<file path="config.mk">
export PLATFORM = ihp-sg13g2
export DESIGN_NAME = decode
export DESIGN_NICKNAME = d
export VERILOG_FILES = /design/src/rtl/decode_pkg.sv /design/src/rtl/decode_regfile.sv /design/src/rtl/decode.sv
export SDC_FILE = /design/constraint.sdc
export NUM_CORES = 2
export LEC_CHECK = 0
export ABC_AREA = 1
export BUFFER_PORTS_ARGS = -buffer_cell sg13g2_buf_2
export CAP_MARGIN = 0
export CORE_MARGIN = 24
export CORE_UTILIZATION = 45
export DETAILED_ROUTE_END_ITERATION = 8
export MAX_ROUTING_LAYER = Metal4
export PLACE_DENSITY = 0.65
export SLEW_MARGIN = 10
export SYNTH_ARGS = -nofsm -noshare
export SYNTH_HDL_FRONTEND = slang
export SYNTH_SLANG_ARGS = --single-unit
</file>
<file path="constraint.sdc">
create_clock -name clk -period 2.5 [get_ports clk]
set_clock_uncertainty 0.05 [all_clocks]
set_input_delay 0.5 -clock clk [delete_from_list [all_inputs] [get_ports clk]]
set_output_delay 0.5 -clock clk [all_outputs]
set_load 0.03 [all_outputs]
</file>
<file path="src/rtl/decode_pkg.sv">
// ============================================================================
// Module      : decode_pkg
// Description : Opcode/funct constants, ALU and branch encodings and the
//               decoded-control / ID-EX record types shared by the decode stage.
// Revision    : 1.0 - initial release
// ============================================================================
`default_nettype none

package decode_pkg;

    localparam logic [5:0] c_OP_RTYPE = 6'h00;
    localparam logic [5:0] c_OP_J     = 6'h02;
    localparam logic [5:0] c_OP_JAL   = 6'h03;
    localparam logic [5:0] c_OP_BEQ   = 6'h04;
    localparam logic [5:0] c_OP_BNE   = 6'h05;
    localparam logic [5:0] c_OP_ADDI  = 6'h08;
    localparam logic [5:0] c_OP_SLTI  = 6'h0A;
    localparam logic [5:0] c_OP_ANDI  = 6'h0C;
    localparam logic [5:0] c_OP_ORI   = 6'h0D;
    localparam logic [5:0] c_OP_LUI   = 6'h0F;
    localparam logic [5:0] c_OP_LW    = 6'h23;
    localparam logic [5:0] c_OP_SW    = 6'h2B;

    localparam logic [5:0] c_FN_SLL = 6'h00;
    localparam logic [5:0] c_FN_SRL = 6'h02;
    localparam logic [5:0] c_FN_ADD = 6'h20;
    localparam logic [5:0] c_FN_SUB = 6'h22;
    localparam logic [5:0] c_FN_AND = 6'h24;
    localparam logic [5:0] c_FN_OR  = 6'h25;
    localparam logic [5:0] c_FN_SLT = 6'h2A;

    typedef enum logic [3:0] {
        c_ALU_ADD   = 4'd0,
        c_ALU_SUB   = 4'd1,
        c_ALU_AND   = 4'd2,
        c_ALU_OR    = 4'd3,
        c_ALU_SLT   = 4'd4,
        c_ALU_SLL   = 4'd5,
        c_ALU_SRL   = 4'd6,
        c_ALU_PASSB = 4'd7
    } alu_op_e;

    typedef enum logic [1:0] {
        c_BR_NONE = 2'b00,
        c_BR_BEQ  = 2'b01,
        c_BR_BNE  = 2'b10
    } branch_e;

    typedef struct packed {
        logic    valid;
        alu_op_e alu_op;
        logic    alu_src;
        logic    reg_write;
        logic    mem_read;
        logic    mem_write;
        logic    mem_to_reg;
        branch_e branch;
    } ctrl_t;

    localparam ctrl_t c_CTRL_BUBBLE = '{
        valid:      1'b0,
        alu_op:     c_ALU_ADD,
        alu_src:    1'b0,
        reg_write:  1'b0,
        mem_read:   1'b0,
        mem_write:  1'b0,
        mem_to_reg: 1'b0,
        branch:     c_BR_NONE
    };

    typedef struct packed {
        ctrl_t       ctrl;
        logic [31:0] pc;
        logic [31:0] rs_data;
        logic [31:0] rt_data;
        logic [31:0] imm;
        logic [4:0]  rs;
        logic [4:0]  rt;
        logic [4:0]  wreg;
    } idex_t;

    localparam idex_t c_IDEX_BUBBLE = '{
        ctrl:    c_CTRL_BUBBLE,
        pc:      32'd0,
        rs_data: 32'd0,
        rt_data: 32'd0,
        imm:     32'd0,
        rs:      5'd0,
        rt:      5'd0,
        wreg:    5'd0
    };

    function automatic logic [31:0] sext16(input logic [15:0] v);
        return {{16{v[15]}}, v};
    endfunction

endpackage

`default_nettype wire

</file>
<file path="src/rtl/decode_regfile.sv">
// ============================================================================
// Module      : regfile
// Description : 32x32 register file, two combinational read ports, one write
//               port, asynchronous active-low clear, r0 hardwired to zero.
// Revision    : 1.0 - initial release
// ============================================================================
`default_nettype none

module regfile (
    input  logic        clk,
    input  logic        rst_n,
    input  logic [4:0]  raddr1_i,
    input  logic [4:0]  raddr2_i,
    output logic [31:0] rdata1_o,
    output logic [31:0] rdata2_o,
    input  logic        we_i,
    input  logic [4:0]  waddr_i,
    input  logic [31:0] wdata_i
);

    wire [31:0] w_regs [32];

    for (genvar g = 0; g < 32; g++) begin : g_reg
        if (g == 0) begin : g_zero
            assign w_regs[g] = 32'd0;
        end else begin : g_store
            logic [31:0] data_q;
            always_ff @(posedge clk or negedge rst_n) begin
                if (!rst_n) begin
                    data_q <= 32'd0;
                end else if (we_i && (waddr_i == 5'(g))) begin
                    data_q <= wdata_i;
                end
            end
            assign w_regs[g] = data_q;
        end
    end

    assign rdata1_o = w_regs[raddr1_i];
    assign rdata2_o = w_regs[raddr2_i];

endmodule

`default_nettype wire

</file>
<file path="src/rtl/decode.sv">
// ============================================================================
// Module      : decode
// Description : MIPS ID stage: decode, register read, J/JAL redirect, load-use
//               hazard detection and the ID/EX pipeline register.
//               DECODE_WB_BYPASS_EN: forward same-cycle WB data instead of stalling.
// Revision    : 1.0 - initial release
// ============================================================================
`default_nettype none

module decode
    import decode_pkg::*;
(
    input  logic        clk,
    input  logic        rst_n,
    input  logic        flush,
    input  logic [31:0] Pc_IF,
    input  logic [31:0] FetchData_IF,
    input  logic        BranchTaken_EXM1,
    input  logic        RegWrite_WB,
    input  logic [4:0]  WriteReg_WB,
    input  logic [31:0] WriteData_WB,
    output logic        Jump_IDM1,
    output logic [25:0] JumpTgt_IDM1,
    output logic        AnyStall,
    output logic        Valid_EX,
    output logic [31:0] Pc_EX,
    output logic [31:0] RsData_EX,
    output logic [31:0] RtData_EX,
    output logic [31:0] Imm_EX,
    output logic [4:0]  Rs_EX,
    output logic [4:0]  Rt_EX,
    output logic [4:0]  WriteReg_EX,
    output logic [3:0]  AluOp_EX,
    output logic        AluSrc_EX,
    output logic        RegWrite_EX,
    output logic        MemRead_EX,
    output logic        MemWrite_EX,
    output logic        MemToReg_EX,
    output logic [1:0]  Branch_EX
);

    logic [5:0]  w_op, w_funct;
    logic [4:0]  w_rs, w_rt, w_rd, w_shamt;
    logic [15:0] w_imm16;

    assign w_op    = FetchData_IF[31:26];
    assign w_rs    = FetchData_IF[25:21];
    assign w_rt    = FetchData_IF[20:16];
    assign w_rd    = FetchData_IF[15:11];
    assign w_shamt = FetchData_IF[10:6];
    assign w_funct = FetchData_IF[5:0];
    assign w_imm16 = FetchData_IF[15:0];

    ctrl_t       w_ctrl;
    logic [31:0] w_imm;
    logic [4:0]  w_dest;
    logic        w_use_rs, w_use_rt, w_jump, w_shift;

    always_comb begin
        w_ctrl   = c_CTRL_BUBBLE;
        w_imm    = 32'd0;
        w_dest   = 5'd0;
        w_use_rs = 1'b0;
        w_use_rt = 1'b0;
        w_jump   = 1'b0;
        w_shift  = 1'b0;
        case (w_op)
            c_OP_RTYPE: begin
                // all-zero word is the canonical nop and must not issue as sll
                w_ctrl.valid = (FetchData_IF != 32'd0);
                case (w_funct)
                    c_FN_ADD: w_ctrl.alu_op = c_ALU_ADD;
                    c_FN_SUB: w_ctrl.alu_op = c_ALU_SUB;
                    c_FN_AND: w_ctrl.alu_op = c_ALU_AND;
                    c_FN_OR:  w_ctrl.alu_op = c_ALU_OR;
                    c_FN_SLT: w_ctrl.alu_op = c_ALU_SLT;
                    c_FN_SLL: begin w_ctrl.alu_op = c_ALU_SLL; w_shift = 1'b1; end
                    c_FN_SRL: begin w_ctrl.alu_op = c_ALU_SRL; w_shift = 1'b1; end
                    default:  w_ctrl.valid = 1'b0;
                endcase
                w_ctrl.reg_write = 1'b1;
                w_dest   = w_rd;
                w_use_rs = ~w_shift;
                w_use_rt = 1'b1;
                w_imm    = w_shift ? {27'd0, w_shamt} : 32'd0;
            end
            c_OP_ADDI, c_OP_SLTI, c_OP_ANDI, c_OP_ORI, c_OP_LUI: begin
                w_ctrl.valid     = 1'b1;
                w_ctrl.alu_src   = 1'b1;
                w_ctrl.reg_write = 1'b1;
                w_dest   = w_rt;
                w_use_rs = 1'b1;
                w_imm    = sext16(w_imm16);
                case (w_op)
                    c_OP_SLTI: w_ctrl.alu_op = c_ALU_SLT;
                    c_OP_ANDI: begin w_ctrl.alu_op = c_ALU_AND; w_imm = {16'd0, w_imm16}; end
                    c_OP_ORI:  begin w_ctrl.alu_op = c_ALU_OR;  w_imm = {16'd0, w_imm16}; end
                    c_OP_LUI: begin
                        w_ctrl.alu_op = c_ALU_PASSB;
                        w_imm    = {w_imm16, 16'd0};
                        w_use_rs = 1'b0;
                    end
                    default:   w_ctrl.alu_op = c_ALU_ADD;
                endcase
            end
            c_OP_LW: begin
                w_ctrl.valid      = 1'b1;
                w_ctrl.alu_src    = 1'b1;
                w_ctrl.reg_write  = 1'b1;
                w_ctrl.mem_read   = 1'b1;
                w_ctrl.mem_to_reg = 1'b1;
                w_dest   = w_rt;
                w_use_rs = 1'b1;
                w_imm    = sext16(w_imm16);
            end
            c_OP_SW: begin
                w_ctrl.valid     = 1'b1;
                w_ctrl.alu_src   = 1'b1;
                w_ctrl.mem_write = 1'b1;
                w_use_rs = 1'b1;
                w_use_rt = 1'b1;
                w_imm    = sext16(w_imm16);
            end
            c_OP_BEQ, c_OP_BNE: begin
                w_ctrl.valid  = 1'b1;
                w_ctrl.alu_op = c_ALU_SUB;
                w_ctrl.branch = (w_op == c_OP_BEQ) ? c_BR_BEQ : c_BR_BNE;
                w_use_rs = 1'b1;
                w_use_rt = 1'b1;
                w_imm    = sext16(w_imm16);
            end
            c_OP_J: begin
                w_ctrl.valid = 1'b1;
                w_jump       = 1'b1;
            end
            c_OP_JAL: begin
                w_ctrl.valid     = 1'b1;
                w_ctrl.alu_op    = c_ALU_PASSB;
                w_ctrl.alu_src   = 1'b1;
                w_ctrl.reg_write = 1'b1;
                w_dest = 5'd31;
                w_imm  = Pc_IF + 32'd4;
                w_jump = 1'b1;
            end
            default: ;
        endcase
        if (!w_ctrl.valid) begin
            w_ctrl   = c_CTRL_BUBBLE;
            w_imm    = 32'd0;
            w_dest   = 5'd0;
            w_use_rs = 1'b0;
            w_use_rt = 1'b0;
            w_jump   = 1'b0;
        end
        if (w_dest == 5'd0) begin
            w_ctrl.reg_write = 1'b0;
        end
    end

    logic [31:0] w_rf_rs, w_rf_rt, w_rs_data, w_rt_data;

    regfile u_regfile (
        .clk      (clk),
        .rst_n    (rst_n),
        .raddr1_i (w_rs),
        .raddr2_i (w_rt),
        .rdata1_o (w_rf_rs),
        .rdata2_o (w_rf_rt),
        .we_i     (RegWrite_WB),
        .waddr_i  (WriteReg_WB),
        .wdata_i  (WriteData_WB)
    );

    idex_t idex_q, idex_d;
    logic  w_wb_rs, w_wb_rt, w_load_use, w_stall_raw;

    assign w_wb_rs = RegWrite_WB && (WriteReg_WB != 5'd0) && (WriteReg_WB == w_rs);
    assign w_wb_rt = RegWrite_WB && (WriteReg_WB != 5'd0) && (WriteReg_WB == w_rt);

    assign w_load_use = idex_q.ctrl.valid && idex_q.ctrl.mem_read && (idex_q.wreg != 5'd0) &&
                        ((w_use_rs && (w_rs == idex_q.wreg)) || (w_use_rt && (w_rt == idex_q.wreg)));

`ifdef DECODE_WB_BYPASS_EN
    assign w_rs_data   = w_wb_rs ? WriteData_WB : w_rf_rs;
    assign w_rt_data   = w_wb_rt ? WriteData_WB : w_rf_rt;
    assign w_stall_raw = w_load_use;
`else
    assign w_rs_data   = w_rf_rs;
    assign w_rt_data   = w_rf_rt;
    // hold one cycle so the source is read after the WB write has landed
    assign w_stall_raw = w_load_use || (w_wb_rs && w_use_rs) || (w_wb_rt && w_use_rt);
`endif

    assign AnyStall     = w_stall_raw && !BranchTaken_EXM1;
    assign Jump_IDM1    = w_jump && !w_stall_raw && !BranchTaken_EXM1;
    assign JumpTgt_IDM1 = FetchData_IF[25:0];

    always_comb begin
        idex_d = c_IDEX_BUBBLE;
        if (!(flush || BranchTaken_EXM1 || w_stall_raw) && w_ctrl.valid) begin
            idex_d.ctrl    = w_ctrl;
            idex_d.pc      = Pc_IF;
            idex_d.rs_data = w_rs_data;
            idex_d.rt_data = w_rt_data;
            idex_d.imm     = w_imm;
            idex_d.rs      = w_rs;
            idex_d.rt      = w_rt;
            idex_d.wreg    = w_dest;
        end
    end

    always_ff @(posedge clk or negedge rst_n) begin
        if (!rst_n) begin
            idex_q <= c_IDEX_BUBBLE;
        end else begin
            idex_q <= idex_d;
        end
    end

    assign Valid_EX    = idex_q.ctrl.valid;
    assign Pc_EX       = idex_q.pc;
    assign RsData_EX   = idex_q.rs_data;
    assign RtData_EX   = idex_q.rt_data;
    assign Imm_EX      = idex_q.imm;
    assign Rs_EX       = idex_q.rs;
    assign Rt_EX       = idex_q.rt;
    assign WriteReg_EX = idex_q.wreg;
    assign AluOp_EX    = idex_q.ctrl.alu_op;
    assign AluSrc_EX   = idex_q.ctrl.alu_src;
    assign RegWrite_EX = idex_q.ctrl.reg_write;
    assign MemRead_EX  = idex_q.ctrl.mem_read;
    assign MemWrite_EX = idex_q.ctrl.mem_write;
    assign MemToReg_EX = idex_q.ctrl.mem_to_reg;
    assign Branch_EX   = idex_q.ctrl.branch;

endmodule

`default_nettype wire

</file>
==> run_results.csv <==
group,metric,value,unit
outcome,status,"complete, but fails checks",
outcome,violations,"max-fanout violations",
clocking,cts_buffers,193,
die,die_h,543,um
job,maxCapViolations,0,
routing,first_pass_iters,5,
die,ios,289,
critical_path,reg2reg_to,"Branch_EX[1]",
clocking,post_cts.repair.setup_buffers,0,
die,start_util,45.4,%
layout,layout_common_cells,"o21ai_1 (1674), nand2_1 (1283), buf_1 (1160)",
routing,drt-initial-drc-count,5360,
min_path,hold_depth,2,
critical_path,critPathLaunchType,"primary input",
timing,finalHoldViolations,0,
layout,fill_cells,13600,
die,rows,130,
global_route,track_usage,19.4,%
routing,drt_wl_total,335000,um
placed_design,port_buffers,287,
global_route,first_global_vias,59800,
timing,drv_fanout,1,
critical_path,regToRegSetupSlack,690,ps
timing,min_period_over_period,92.8,%
critical_path,path_cells,"buf_2, nor2_1, inv_1, nor2_1, inv_1, nor3_1, inv_1, nand2_1, nor2b_1, inv_1, nor2_1, inv_2, a21oi_1, o21ai_1, nor2b_1, buf_2",
critical_path,cp_common_cell,"inv_1",
power,leakagePower,7.90,uW
min_path,min_from,"FetchData_IF[26]",
timing,worst_pin_slew,817,ps
synth,synth_fp_nets,7677,
critical_path,crit_path_start,"FetchData_IF[31]",
layout,drive_gt1_share,9.76,%
global_route,grt_antenna_before_repair,3,
clocking,hold_buffers,0,
placed_design,gp_congestion,0.688,
critical_path,r2r-start,"WriteReg_EX[4]",
clocking,cts_tree,"built",
die,die_width,543,um
critical_path,crit_path_end_kind,"primary output",
synth,synthCells,7571,
timing,rsz0062_at_grt,"no",
timing,clock.fmax,431,MHz
clocking,cts.clk_slew.worst_paths,20,ps
critical_path,critPathMaxStageDelay,140,ps
global_route,grt_pass1_wl,479000,um
min_path,hold_class,"in -> reg",
global_route,grt_overflow,0,
synth,avgSynthCellArea,14.6,um2
critical_path,worstPathArrival,1770,ps
layout,final_common_cell,"o21ai_1",
die,num_tap_cells,0,
clocking,clk_latency,420,ps
layout,finalCoreUtilization,53.3,%
critical_path,cp.required,1950,ps
layout,seqCellArea,56100,um2
routing,vias,63200,
timing,finalWorstPathRequiredPeriod,2320,ps
placed_design,hpwl,261000,um
synth,ys_warn_count,1,
clocking,root_buffer,"buf_16",
power,vdd_drop_max,13800,uV
clocking,cts.repair.resized,0,
clocking,clock_sinks,1145,
die,coreArea,243000,um2
clocking,clockBufferDepth,4,
critical_path,worstSetupPathType,"in -> out",
min_path,worstHoldEndpoint,"Branch_EX[0]",
clocking,htree_num_levels,5,
synth,yosysSeqAreaShare,50.8,%
critical_path,r2r_cells,14,
routing,drc,0,
timing,tns,0,ps
timing,drv_slew,0,
layout,nNetsFinal,8874,
critical_path,path_max_fanout,3,
synth,ys_seq_elements,1145,
routing,viasPerCell,7.19,
timing,finalSetupViolCount,0,
timing,relSlewSlack,67.4,%
global_route,grt_start_max_net_pins,17,
synth,netlist_area,110000,um2
power,powerDensity,417,nW/um2
critical_path,cp_slowest_cell,"nor3_1",
synth,ys_types,33,
layout,synthToLayoutAreaGrowth,17.4,%
layout,multi_input_area,45800,um2
routing,wl_per_cell,38.1,um
routing,ant_nets,0,
die,dieArea,295000,um2
-- through the flow --
| stage | power [uW] | instances | instance area, um2 | worst slack [ps] | hold slack [ps] |
|---|---|---|---|---|---|
| 2_1_floorplan | 33300 | 7571 | 110000 | 200 | 218 |
| 3_3_place_gp | 35500 | 8572 | 120000 | 33.9 | 227 |
| 3_5_place_dp | 35800 | 8573 | 120000 | -4.88 | 231 |
| 4_1_cts | 53800 | 8784 | 130000 | 202 | 54.5 |
| 5_1_grt | 55400 | 8785 | 130000 | 53.3 | 73.7 |
| 6_report | 54000 | 8785 | 130000 | 181 | 184 |
-- worst max path at each step --
stage | end | slack, ps | cells past startpoint
after detailed placement | AluOp_EX[1] | -5 | 22
final | AnyStall | 180 | 16
after CTS | AnyStall | 200 | 16
after global placement | Imm_EX[31] | 30 | 16
after global routing | AnyStall | 50 | 16
after floorplan | Imm_EX[30] | 200 | 18
-- cell families after synthesis --
group	synth area share (%)
AO/OA/AOI/OAI	24.9
flip-flops	50.8
buffers and inverters	7.62
XOR/XNOR	0.263
other	0.00658
multiplexers	0.641
AND/OR/NAND/NOR	15.7
-- layer usage --
metal   track usage [%]  up-vias  wire length (um)
Metal5                -        -                 0
Metal4             1.64        0             31600
Metal3             22.7     3705            150000
Metal2             33.0    30300            153000
Metal1                -    29200                 -
-- critical path: cells and delay by family --
kind                   cells  cell delay [ps]
AND/OR/NAND/NOR            7              630
buffers and inverters      7              500
AO/OA/AOI/OAI              2              140
-- registers in the layout, summed over array words and instances (netlist names), 2 cells and up --
name,flops
AluOp_EX,3
Branch_EX,2
Imm_EX,32
Pc_EX,32
RsData_EX,32
Rs_EX,5
RtData_EX,32
Rt_EX,5
WriteReg_EX,5
u_regfile.g.g_store.data_q,992
-- synthesized netlist by cell type --
library cell     n  area, um2
nor2_1         183       1330
nand4_1         25        272
nor3_2           5       81.6
inv_4            1       10.9
nor4_1           8       87.1
dfrbpq_1      1145      56100
a21o_1          90       1140
nand2_1       1283       9310
tielo            1       7.26
nand2b_1       114       1030
mux2_1          39        708
and2_1          24        218
buf_4           14        203
nand2_2          4       43.5
a221oi_1        59        856
and3_1           7       88.9
nand3b_1         7       88.9
nor2_2           1       10.9
buf_1          762       5530
o21ai_1       1674      15200
nor2b_1         25        227
a21oi_1        953       8650
a21oi_2          3       43.5
nand3_1        464       4210
or2_1            1       9.07
inv_1          459       2500
inv_2            6       43.5
buf_2            6       54.4
buf_8            3       70.8
nor3_1          33        299
a22oi_1        152       1650
xnor2_1          7        102
xor2_1          13        189
-- report_power, final --
group	switching (uW)	internal [uW]
logic	3490	2100
clock network	5960	12200
registers	1520	28700
-- area by class of cell --
class | instances | area share [%]
diodes | 1 | 0.00420
clock buffers | 210 | 7.35
clock inverters | 1 | 0.00420
inverters | 466 | 1.97
multi-input cells | 5174 | 35.4
flip-flops and latches | 1145 | 43.3
tie cells | 1 | 0.00560
repair buffers | 1787 | 12.0
Note: power is estimated with default switching activity, not from simulation.
